==> config.mk <==
export PLATFORM = ihp-sg13g2
export DESIGN_NAME = shift_add_multiplier
export DESIGN_NICKNAME = d
export VERILOG_FILES = /design/src/rtl/shift_add_multiplier_pkg.sv /design/src/rtl/shift_add_multiplier_adder.sv /design/src/rtl/shift_add_multiplier.sv
export SDC_FILE = /design/constraint.sdc
export NUM_CORES = 1
export LEC_CHECK = 0
export BUFFER_PORTS_ARGS = -buffer_cell sg13g2_buf_4
export CAP_MARGIN = 5
export CORE_ASPECT_RATIO = 1.75
export CORE_UTILIZATION = 23
export CTS_BUF_LIST = sg13g2_buf_4 sg13g2_buf_8
export CTS_CLUSTER_SIZE = 5
export DETAILED_ROUTE_END_ITERATION = 10
export PLACE_DENSITY = 0.51
export SYNTH_ARGS = -nofsm -noshare
export SYNTH_HDL_FRONTEND = slang
export SYNTH_SLANG_ARGS = --single-unit
export TNS_END_PERCENT = 5
==> constraint.sdc <==
create_clock -name clk -period 0.95 [get_ports clk]
set_input_delay 0.095 -clock clk [delete_from_list [all_inputs] [get_ports clk]]
set_output_delay 0.095 -clock clk [all_outputs]
set_load 0.05 [all_outputs]
==> src/rtl/shift_add_multiplier_pkg.sv <==
// Shared constants for the sequential shift-and-add multiplier.
package shift_add_multiplier_pkg;

  // Controller states; fixed 2-bit encodings.
  typedef enum logic [1:0] {
    IDLE = 2'd0,
    RUN  = 2'd1,
    DONE = 2'd2
  } mul_state_t;

  // Iteration counter width.
  // It is wide enough to hold SIZE itself, not just SIZE-1.
  function automatic int cnt_width(input int size);
    return $clog2(size) + 1;
  endfunction

endpackage

==> src/rtl/shift_add_multiplier_adder.sv <==
// Library ripple-carry adder: SIZE-bit operands, SIZE+1-bit sum (carry out in MSB).
module shift_add_multiplier_adder #(
  parameter int SIZE = 4
) (
  input  logic [SIZE-1:0] a,
  input  logic [SIZE-1:0] b,
  output logic [SIZE:0]   sum
);

  logic c;

  // Bit-serial carry ripple, one full-adder cell per bit, LSB first.
  always_comb begin
    c   = 1'b0;
    sum = '0;
    for (int i = 0; i < SIZE; i++) begin
      sum[i] = a[i] ^ b[i] ^ c;
      c      = (a[i] & b[i]) | (c & (a[i] ^ b[i]));
    end
    sum[SIZE] = c;
  end

endmodule

==> src/rtl/shift_add_multiplier.sv <==
// Sequential unsigned multiplier.
// Consumes one multiplier bit per clock and accumulates through the library adder.
// The product is 2*SIZE bits, is registered, and is held until the next completion.
module shift_add_multiplier
  import shift_add_multiplier_pkg::*;
#(
  parameter int SIZE = 4
) (
  input  logic              clk,
  input  logic              rst_n,
  input  logic              start,
  input  logic [SIZE-1:0]   multiplicand,
  input  logic [SIZE-1:0]   multiplier,
  output logic              busy,
  output logic              done,
  output logic [2*SIZE-1:0] product
);

  localparam int CW = cnt_width(SIZE);

  mul_state_t      state_q, state_d;
  logic [2*SIZE:0] acc_q;
  logic [2*SIZE:0] acc_shift;
  logic [SIZE-1:0] mcand_q;
  logic [SIZE-1:0] addend;
  logic [SIZE:0]   sum;
  logic [CW-1:0]   count_q;
  logic            last_iter;
  logic            accept;
  logic            unused_acc_msb;

  // Upper half of acc is the running partial product.
  // Lower half holds the multiplier bits not yet consumed.
  assign addend = acc_q[0] ? mcand_q : '0;

  shift_add_multiplier_adder #(.SIZE(SIZE)) u_adder (
    .a   (acc_q[2*SIZE-1:SIZE]),
    .b   (addend),
    .sum (sum)
  );

  // Logical right shift.
  // The adder carry lands in acc[2*SIZE-1], so nothing is lost for max operands.
  assign acc_shift = {sum, acc_q[SIZE-1:0]} >> 1;

  // The top bit of the shifted accumulator is always zero.
  // It exists only to keep the accumulator width uniform.
  assign unused_acc_msb = acc_q[2*SIZE] ^ acc_shift[2*SIZE];

  assign last_iter = (count_q == CW'(SIZE - 1));

  // A request is taken in IDLE and in DONE (back-to-back); RUN ignores start.
  assign accept = start && ((state_q == IDLE) || (state_q == DONE));

  // Next-state logic for the IDLE/RUN/DONE controller.
  always_comb begin
    state_d = state_q;
    unique case (state_q)
      IDLE:    if (start) state_d = RUN;
      RUN:     if (last_iter) state_d = DONE;
      DONE:    state_d = start ? RUN : IDLE;
      default: state_d = IDLE;
    endcase
  end

  // State register plus registered status flags (decoded from next state).
  always_ff @(posedge clk or negedge rst_n) begin
    if (!rst_n) begin
      state_q <= IDLE;
      busy    <= 1'b0;
      done    <= 1'b0;
    end else begin
      state_q <= state_d;
      busy    <= (state_d == RUN);
      done    <= (state_d == DONE);
    end
  end

  // Datapath: operand capture, one shift-add step per RUN cycle, product load on exit.
  always_ff @(posedge clk or negedge rst_n) begin
    if (!rst_n) begin
      acc_q   <= '0;
      mcand_q <= '0;
      count_q <= '0;
      product <= '0;
    end else if (accept) begin
      mcand_q <= multiplicand;
      acc_q   <= {{(SIZE+1){1'b0}}, multiplier};
      count_q <= '0;
    end else if (state_q == RUN) begin
      acc_q   <= acc_shift;
      count_q <= count_q + CW'(1);
      if (last_iter) product <= acc_shift[2*SIZE-1:0];
    end
  end

endmodule

==> results.md, run 1 <==
* Final period utilization at 103%
* Final WL at ~4300 um
* Total power at 0.00445 W
* DRT iter0 DRCs at 45
* Starting Density at 24.0%
* Most frequent cells in the layout: buf_4, nand2_1, dfrbpq_1
* Synthesized instance count at between 100 and 150
* Worst-path clk slew at 0.05 ns
* Initial antenna violation count at 0
* Share of cells above drive strength 1 at between 20% and 30%
* VDD IR max at 11200 uV
* Post-route minimum period at 0.982 ns
* R2R Path End: acc_q[6]$_DFFE_PN0P_
* Worst Tran Pin Value at between 0.2 and 0.25 ns
* Routed WL per cell at 25.7 um
* Hold EP: mcand_q[3]$_DFFE_PN0P_
* Total CTS buffers at 5
* ANT cells at 0
* Syn Std Cell Area at about 2200 um2
* Vias at between 900 and 1000
* HPWL after DPL at 3320 um
* Hold path startpoint: multiplicand[3]
* Violated checks: negative setup slack
* Critical path required time at 1.02 ns
* IO Pins at 21
* Core Region at between 9000 and 10000 um2
* Gr ovfl total at 0
* Avg Synthesized Cell Area at 18.2 um2
* Row cnt at 33
* H-tree lvl count at 2
* Die Wd at 109 um
* Final Hold Vio Count at 0
* Worst Clk Skew at roughly 0.0043 ns
* Metal2 wire length at 2490 um
* Nets at between 150 and 200
* Power Dens Cells at roughly 1600 nW/um2
* Setup violators final at 2
* Reg2reg path depth at 6
* Max-fanout violation count at 0
* Reg2Reg Launch Point: mcand_q[0]$_DFFE_PN0P_
* Worst-path maximum fanout at 3
* GRT Total Usage at 3.62%
* Drt pass-1 iters at 4
* GP Congestion at 0.464
* Syn Nets at 131
* Wire length on Metal4 at around 180 um
* Pleak at 408 nW
* FMAX at 1020 MHz
* Root buffer cell: buf_4
* Fin cells at 167
* Clock Path Buffers at 2
* Global-route wire length before repair at 6950 um
* Slew Viols, Final at 0
* Vias per cell at 5.89
* I/O Buffers at 20
* CP most frequent cell: nand4_1
* Area Overhead vs Synth at 26.0%
* CTS tree: done
* Final worst slack at -0.0316 ns
* Fillers at around 630
* Slew HR at 90.8%
* Yosys warnings at 1
* Number of global-route vias before repair at approximately 1100
* Tap Count at 0
* RSZ-0062 raised after global routing: true
* Startpoint types: register
* Hold depth at 3
* Worst-Skew Late Latency at 0.20 ns
* Die Y at 164 um
* Commonest non-fill, non-tap cell in the layout: buf_4
* DIE AREA at 17800 um2
* Post-DRT Antenna Nets at 0
* Max Cap Viol at 0
* Setup CP Type: reg2reg
* Post-synthesis cell type count at 27
* #FFs+latches synth at 25
* Post-synthesis sequential area ratio at a little under three fifths
* Worst EP arrival at around 1.1 ns
* Max stage delay cell, worst path: dfrbpq_2
* Max incr delay on CP at approximately 0.20 ns
* Clock sinks at 25
* HP Class: in2reg
* Metal3 WL post-DR at 1630 um
* Status: complete, but fails checks
* Placed Cells at 156
* Largest net degree at the start of global routing at 9
* CP endpoint kind: register
* R2r setup slk at -0.03 ns
* Critical path, cell by cell: a22oi_1 > o21ai_1 > buf_2 > nand4_1 > nand4_1 > nand3_1
* # DRC at 0
-- flip-flops by register name, indices dropped and copies added (netlist names) --
name,flops
acc_q,8
product,8
mcand_q,4
count_q,3
done,1
state_q,1
-- metal layers --
metal	GRT usage, %	share of wire (%)	up-vias
Metal3	4.78	38	22
Metal1	-	-	533
Metal5	0	0	-
Metal2	10.4	58	429
Metal4	0.221	4.1	0
-- final cells by class --
cell class	count	area, um2	share of cell area, %
clock buffers	5	72.6	2.64
clock inverters	3	16.3	0.594
inverters	3	16.3	0.594
multi-input cells	88	884	32.2
flip-flops and latches	25	1230	44.8
repair buffers	43	526	19.2
-- per-stage QoR --
stage,setup TNS [ns],setup slack (ns),hold WS [ns],instance area (um2),utilization [%]
2_1_floorplan,-0.430,-0.100,0.191,2180,-
3_3_place_gp,0,0.0193,0.257,2610,28.6
3_5_place_dp,-0.125,-0.0698,0.267,2610,28.6
4_1_cts,-0.0196,-0.0196,0.0554,2730,30.0
5_1_grt,-0.396,-0.101,0.0550,2750,30.2
6_report,-0.0338,-0.0316,0.0591,2750,30.2
-- kinds of logic after synthesis --
kind of cell | count (synthesis) | synth area share (%)
simple gates | 49 | 19.6
mux | 6 | 5.08
buf+inv | 7 | 3.66
xor+xnor | 4 | 2.66
compound gates | 29 | 12.9
flops | 25 | 56.2
-- power breakdown --
part | switching, W | internal [W]
clock | 0.000247 | 0.000205
sequential | 0.000207 | 0.00206
combinational | 0.000964 | 0.000767
-- what timing repair did --
action                                  CTS  global route
resized for setup                         3             4
pin swaps                                 4             6
endpoints found under the setup margin    6             8
hold buffers                              0             0
setup buffers                             3             0
-- synth_stat cells, drive strengths merged --
| library cell | number | area share [%] |
|---|---|---|
| a21o | 3 | 1.7 |
| a21oi | 5 | 2.1 |
| a22oi | 4 | 2.0 |
| and3 | 1 | 0.58 |
| and4 | 1 | 0.67 |
| buf | 4 | 2.9 |
| dfrbpq | 25 | 56 |
| inv | 3 | 0.75 |
| mux2 | 6 | 5.1 |
| nand2 | 23 | 7.7 |
| nand2b | 4 | 1.9 |
| nand3 | 2 | 0.83 |
| nand3b | 1 | 0.58 |
| nand4 | 3 | 1.5 |
| nor2 | 6 | 2.0 |
| nor2b | 3 | 1.4 |
| nor3 | 3 | 1.6 |
| o21ai | 17 | 7.1 |
| or2 | 2 | 0.83 |
| xnor2 | 1 | 0.67 |
| xor2 | 3 | 2.0 |
-- critical path: cells and delay by family, from the launching register on --
family                 cells  cell delay [ns]
buffers and inverters      1             0.12
AO/OA/AOI/OAI              2             0.20
flip-flops                 1             0.20
AND/OR/NAND/NOR            3             0.34
-- worst max path at each step --
stage	from	to	slack (ns)	cells past startpoint
2_1_floorplan	state_q[0]$_DFF_PN0_	product[1]$_DFFE_PN0P_	-0.10	5
4_1_cts	mcand_q[0]$_DFFE_PN0P_	acc_q[6]$_DFFE_PN0P_	-0.02	6
5_1_grt	mcand_q[0]$_DFFE_PN0P_	acc_q[6]$_DFFE_PN0P_	-0.10	6
6_report	mcand_q[0]$_DFFE_PN0P_	acc_q[6]$_DFFE_PN0P_	-0.03	6
3_5_place_dp	mcand_q[1]$_DFFE_PN0P_	acc_q[6]$_DFFE_PN0P_	-0.07	5
3_3_place_gp	mcand_q[1]$_DFFE_PN0P_	product[6]$_DFFE_PN0P_	0.02	5
(Power assumes the default switching activity.)
==> run 2: changes to the inputs <==
CTS_BUF_LIST = sg13g2_buf_4 sg13g2_buf_8 sg13g2_buf_16   (was sg13g2_buf_4 sg13g2_buf_8)
REMOVE_ABC_BUFFERS = 1   (was unset)
clock period = 0.87 ns   (was 0.95 ns; I/O delays follow)
==> run 2 against run 1 <==
  * The flow still finishes with violations (negative setup slack)
  * Setup slack worse by 0.055 ns
  * Flip-flop and latch count unchanged
  * Utilization is 0.14 points higher
  * Combinational power grew 10%
  * Critical path type unchanged
  * Largest power group unchanged
==> results.md, run 2 (same netlist as run 1, synthesis figures left out) <==
* Core Region at 9100 um2
* Share of cells above drive strength 1 at 24.4%
* Initial antenna violation count at 0
* Drt pass-1 iters at 4
* # DRC at 0
* DIE AREA at 17800 um2
* Tap Count at 0
* Slew Viols, Final at 0
* FMAX at ~1000 MHz
* Vias at between 1000 and 1500
* Number of global-route vias before repair at 1025
* Metal2 wire length at 2750 um
* Worst-path maximum fanout at 4
* Clock sinks at 25
* Total CTS buffers at 5
* CP endpoint kind: register
* GRT Total Usage at 3.52%
* Setup CP Type: reg2reg
* ANT cells at 0
* Worst-Skew Late Latency at 0.20 ns
* R2r setup slk at -0.09 ns
* Power Dens Cells at 1770 nW/um2
* Total power at 0.00488 W
* Metal3 WL post-DR at ~1400 um
* Global-route wire length before repair at 6650 um
* Die Y at approximately 160 um
* Row cnt at 33
* HP Class: in2reg
* Slew HR at 92.9%
* Pleak at 407 nW
* Post-route minimum period at 0.956 ns
* Post-Layout Inst Area at 2760 um2
* Critical path required time at 0.95 ns
* Max Cap Viol at 0
* Status: complete, but fails checks
* Final Hold Vio Count at 0
* Startpoint types: register
* Critical path, cell by cell: a22oi_1 > o21ai_1 > buf_1 > a21o_1 > nand4_1 > nand3_1
* Final worst slack at -0.0862 ns
* HPWL after DPL at 3310 um
* Placed cell area at 2630 um2
* Vias per cell at 5.83
* Gr ovfl total at 0
* Worst EP arrival at 1.04 ns
* Die Wd at between 100 and 150 um
* Max incr delay on CP at about 0.20 ns
* Clock Path Buffers at 2
* Top flop regs: acc_q (8), product (8), mcand_q (4)
* Hold slack at 0.0471 ns
* RSZ-0062 raised after global routing: true
* Util after Layout at 30.3%
* Setup violators final at 7
* Root buffer cell: buf_4
* Crit path buf inv count at 1
* Largest net degree at the start of global routing at 9
* Most frequent cells in the layout: buf_4, nand2_1, dfrbpq_1
* DP Worst Slack at -0.127 ns
* Max stage delay cell, worst path: dfrbpq_2
* I/O Buffers at 20
* Final WL at 4210 um
* Worst Clk Skew at 0.00512 ns
* Area Overhead vs Synth at 26.5%
* VDD IR max at 10800 uV
* Post-DRT Antenna Nets at 0
* GP Congestion at 0.466
* IO Pins at 21
* Wire length on Metal4 at 65 um
* Commonest non-fill, non-tap cell in the layout: buf_4
* Starting Density at 24.0%
* Nets at 182
* Violated checks: negative setup slack
* Top Family by Delay on Critical Path: compound AO/OA/AOI/OAI gates
* H-tree lvl count at 2
* Routed WL per cell at roughly 24 um
* Worst-path clk slew at 0.05 ns
* DRT iter0 DRCs at 47
* Worst Tran Pin Value at 0.177 ns
* Max-fanout violation count at 0
* CTS tree: done
* Final period utilization at 110%
## run 2: changes by cell type in the layout (fill, tap and decap cells not counted), sizes merged
cell	before	now
buf	48	53
## run 2: path summary, 6_finish.rpt
| path | startpoint | to | cells past startpoint |
|---|---|---|---|
| setup / recovery | mcand_q[1]$_DFFE_PN0P_ | acc_q[6]$_DFFE_PN0P_ | 6 |
| hold / removal | multiplicand[3] | mcand_q[3]$_DFFE_PN0P_ | 3 |
| setup reg to reg | mcand_q[1]$_DFFE_PN0P_ | acc_q[6]$_DFFE_PN0P_ | 6 |
| hold reg to reg | product[7]$_DFFE_PN0P_ | product[7]$_DFFE_PN0P_ | 2 |
| max in group asynchronous | rst_n | acc_q[0]$_DFFE_PN0P_ | 2 |
| min in group asynchronous | rst_n | acc_q[3]$_DFFE_PN0P_ | 1 |
## run 2: area by class of cell
| class | instances | area [um2] |
|---|---|---|
| fillers | 629 | 6340 |
| flip-flops and latches | 25 | 1230 |
| multi-input cells | 88 | 887 |
| repair buffers | 48 | 537 |
| clock buffers | 5 | 72.6 |
| clock inverters | 3 | 16.3 |
| inverters | 3 | 16.3 |
## run 2: per-layer routing
layer   vias up  part of all wire [%]  global-route usage [%]
Metal3       12                    33                    4.05
Metal2      451                    65                    11.1
Metal4        0                   1.5                       0
Metal5        -                     0                       0
Metal1      539                     -                       -
## run 2: stage by stage
step,cells,TNS [ns]
final,172,-0.321
after global routing,172,-1.06
after CTS,171,-0.322
after detailed placement,162,-0.467
after global placement,162,-0.226
after floorplan,116,-5.35
## run 2: power by group
| group | switching, W | internal (W) |
|---|---|---|
| clock | 0.000271 | 0.000223 |
| sequential | 0.000224 | 0.00225 |
| combinational | 0.00105 | 0.000859 |
## run 2: repair_timing
item / 4_1_cts / 5_1_grt
setup buffers: 1 / 1
hold buffers: 0 / 0
pin swaps: 7 / 2
setup endpoints to repair: 12 / 13
resized for setup: 5 / 2
## run 2: tightest hold or removal path, cell delays in order
cell and delay, ns:
buf_4 0.06, nand2_1 0.03, o21ai_1 0.04
==> run 3: changes to the inputs <==
PLACE_DENSITY = 0.49   (was 0.51)
RECOVER_POWER = 100   (was unset)
REMOVE_ABC_BUFFERS = unset   (was 1)
clock period = 1 ns   (was 0.87 ns; I/O delays follow)
==> run 3 against run 2 <==
  * The run now ends clean
  * Via count shrank 4.9%
  * Power shrank 18%
  * Wire length shrank 2.5%
  * Critical path depth is the same
  * Clock skew shrank 0.0016 ns
  * Die area is the same
  * Hold slack gained 0.014 ns
  * Non-clock buffer count shrank 11
==> results.md, run 3 (same netlist as run 1, synthesis figures left out) <==
* Status: complete, no violations
* FMAX at 1060 MHz
* Metal4 GRT Util at 0%
* Gr ovfl total at 0
* Drt pass-1 iters at 5
* RSZ-0062 raised after global routing: true
* Setup TNS at 0 ns
* Routed WL per cell at about 25 um
* Fillers at 639
* Number of global-route vias before repair at between 900 and 1000
* Total power at 0.00398 W
* IO Pins at 21
* I/O Buffers at 20
* Post-DRT Antenna Nets at 0
* Setup CP Type: reg2reg
* Clock sinks at 25
* Initial antenna violation count at 0
* # DRC at 0
* Share of cells above drive strength 1 at roughly 15%
* Placed cell area at between 2000 and 3000 um2
* Global-route wire length before repair at ~6500 um
* Placed Cells at 150
* Worst EP arrival at 1.02 ns
* VDD IR max at 6330 uV
* Area Overhead vs Synth at 17.6%
* Post-route minimum period at 0.940 ns
* Logic pwr share at 35.0%
* DIE AREA at 17800 um2
* Most frequent cells in the layout: buf_1, nand2_1, dfrbpq_1
* GR Metal3 Demand/Resource at 3.81%
* Slew Viols, Final at 0
* Wire length on Metal4 at 34 um
* Slew HR at 91.0%
* CTS tree: done
* GRT Total Usage at between 3 and 4%
* Worst-path clk slew at 0.05 ns
* Worst-path maximum fanout at 5
* HP Class: in2reg
* CP endpoint kind: register
* Worst-Skew Late Latency at 0.19 ns
* Pleak at 415 nW
* Sw Share at 32.3%
* Max Cap Viol at 0
* Max-fanout violation count at 0
* Post-cts hold buffer count at 0
* Sw Pwr at 0.00129 W
* Metal2 wire length at 2680 um
* Startpoint types: register
* Top flop regs: acc_q (8), product (8), mcand_q (4)
* DRT iter0 DRCs at 28
* Setup violators final at 0
* Die Wd at roughly 110 um
* Total CTS buffers at 5
* Crit path buf inv count at 1
* Clock Power Share at 10.5%
* Critical path, cell by cell: a22oi_1 > o21ai_1 > buf_2 > and4_1 > o21ai_1 > nand3_1
* ANT cells at 0
* Worst Tran Pin Value at ~0.23 ns
* Row cnt at 33
* Post-Layout Inst Area at 2570 um2
* Final Hold Vio Count at 0
* Starting Density at 24.0%
* Nets at 171
* Core Region at 9100 um2
* CP most frequent cell: o21ai_1
* Tap Count at 0
* Vias per cell at between 5 and 6
* Max incr delay on CP at 0.21 ns
* Final period utilization at 94.0%
* GP Congestion at 0.461
* Commonest non-fill, non-tap cell in the layout: buf_1
* Grt peak-use layer: Metal2
* Metal2 Track Usage GR at 11.1%
* Internal power at 0.00269 W
* Power Dens Cells at 1550 nW/um2
* Metal3 WL post-DR at 1380 um
* Vias at roughly 950
* Root buffer cell: buf_4
* Max stage delay cell, worst path: dfrbpq_2
* Largest net degree at the start of global routing at 9
* H-tree lvl count at 2
* Fin cells at approximately 160
* Final WL at between 4000 and 5000 um
* Die Y at 164 um
* Top Family by Delay on Critical Path: compound AO/OA/AOI/OAI gates
* HPWL after DPL at 3200 um
* Clock Path Buffers at 2
* Worst Clk Skew at 0.00351 ns
* Hold slack at 0.0607 ns
* Critical path required time at 1.08 ns
* Sequential share of power at 54.5%
-- run 3: layout make-up --
type	instances	area [um2]	share of cell area, %
multi-input cells	88	876	34.2
inverters	3	16.3	0.636
flip-flops and latches	25	1230	48.0
clock inverters	3	16.3	0.636
repair buffers	37	352	13.7
clock buffers	5	72.6	2.83
-- run 3: power by group through the flow --
stage               Sequential (W)  Combinational (W)  Clock [W]
floorplan                  0.00239           0.000795          0
global placement           0.00218            0.00147          0
detailed placement         0.00219            0.00149          0
CTS                        0.00218            0.00150   0.000438
global route               0.00221            0.00156   0.000464
finish                     0.00217            0.00139   0.000417
-- run 3: per-layer routing --
| layer | share of wire, % | up-vias |
|---|---|---|
| Metal1 | - | 518 |
| Metal2 | 65 | 423 |
| Metal3 | 34 | 12 |
| Metal4 | 0.83 | 0 |
| Metal5 | 0 | - |
-- run 3: worst paths after layout --
check,startpoint,to,slack [ns],cells past startpoint
setup / recovery,mcand_q[1]$_DFFE_PN0P_,product[6]$_DFFE_PN0P_,0.06,6
hold / removal,multiplicand[3],mcand_q[3]$_DFFE_PN0P_,0.06,3
setup reg to reg,mcand_q[1]$_DFFE_PN0P_,product[6]$_DFFE_PN0P_,0.06,6
hold reg to reg,product[7]$_DFFE_PN0P_,product[7]$_DFFE_PN0P_,0.29,2
max in group asynchronous,rst_n,product[4]$_DFFE_PN0P_,0.50,2
min in group asynchronous,rst_n,count_q[1]$_DFFE_PN0P_,0.22,1
-- run 3: timing repair --
item | in CTS | in global routing
pin swaps | 1 | 6
gates resized for setup | 0 | 5
setup endpoints to repair | 2 | 8
setup buffers | 1 | 2
-- run 3: worst register-to-register path, stage by stage (launching register included) --
cell      delay (ns)
dfrbpq_2        0.21
a22oi_1         0.09
o21ai_1         0.10
buf_2           0.11
and4_1          0.18
o21ai_1         0.08
nand3_1         0.05
-- run 3: stage by stage --
step | worst slack, ns | utilization [%]
detailed placement | 0.00811 | 27.8
CTS | 0.0316 | 28.9
finish | 0.0602 | 28.2
global route | -0.0444 | 28.2
global placement | 0.0437 | 27.8
floorplan | -0.0503 | -
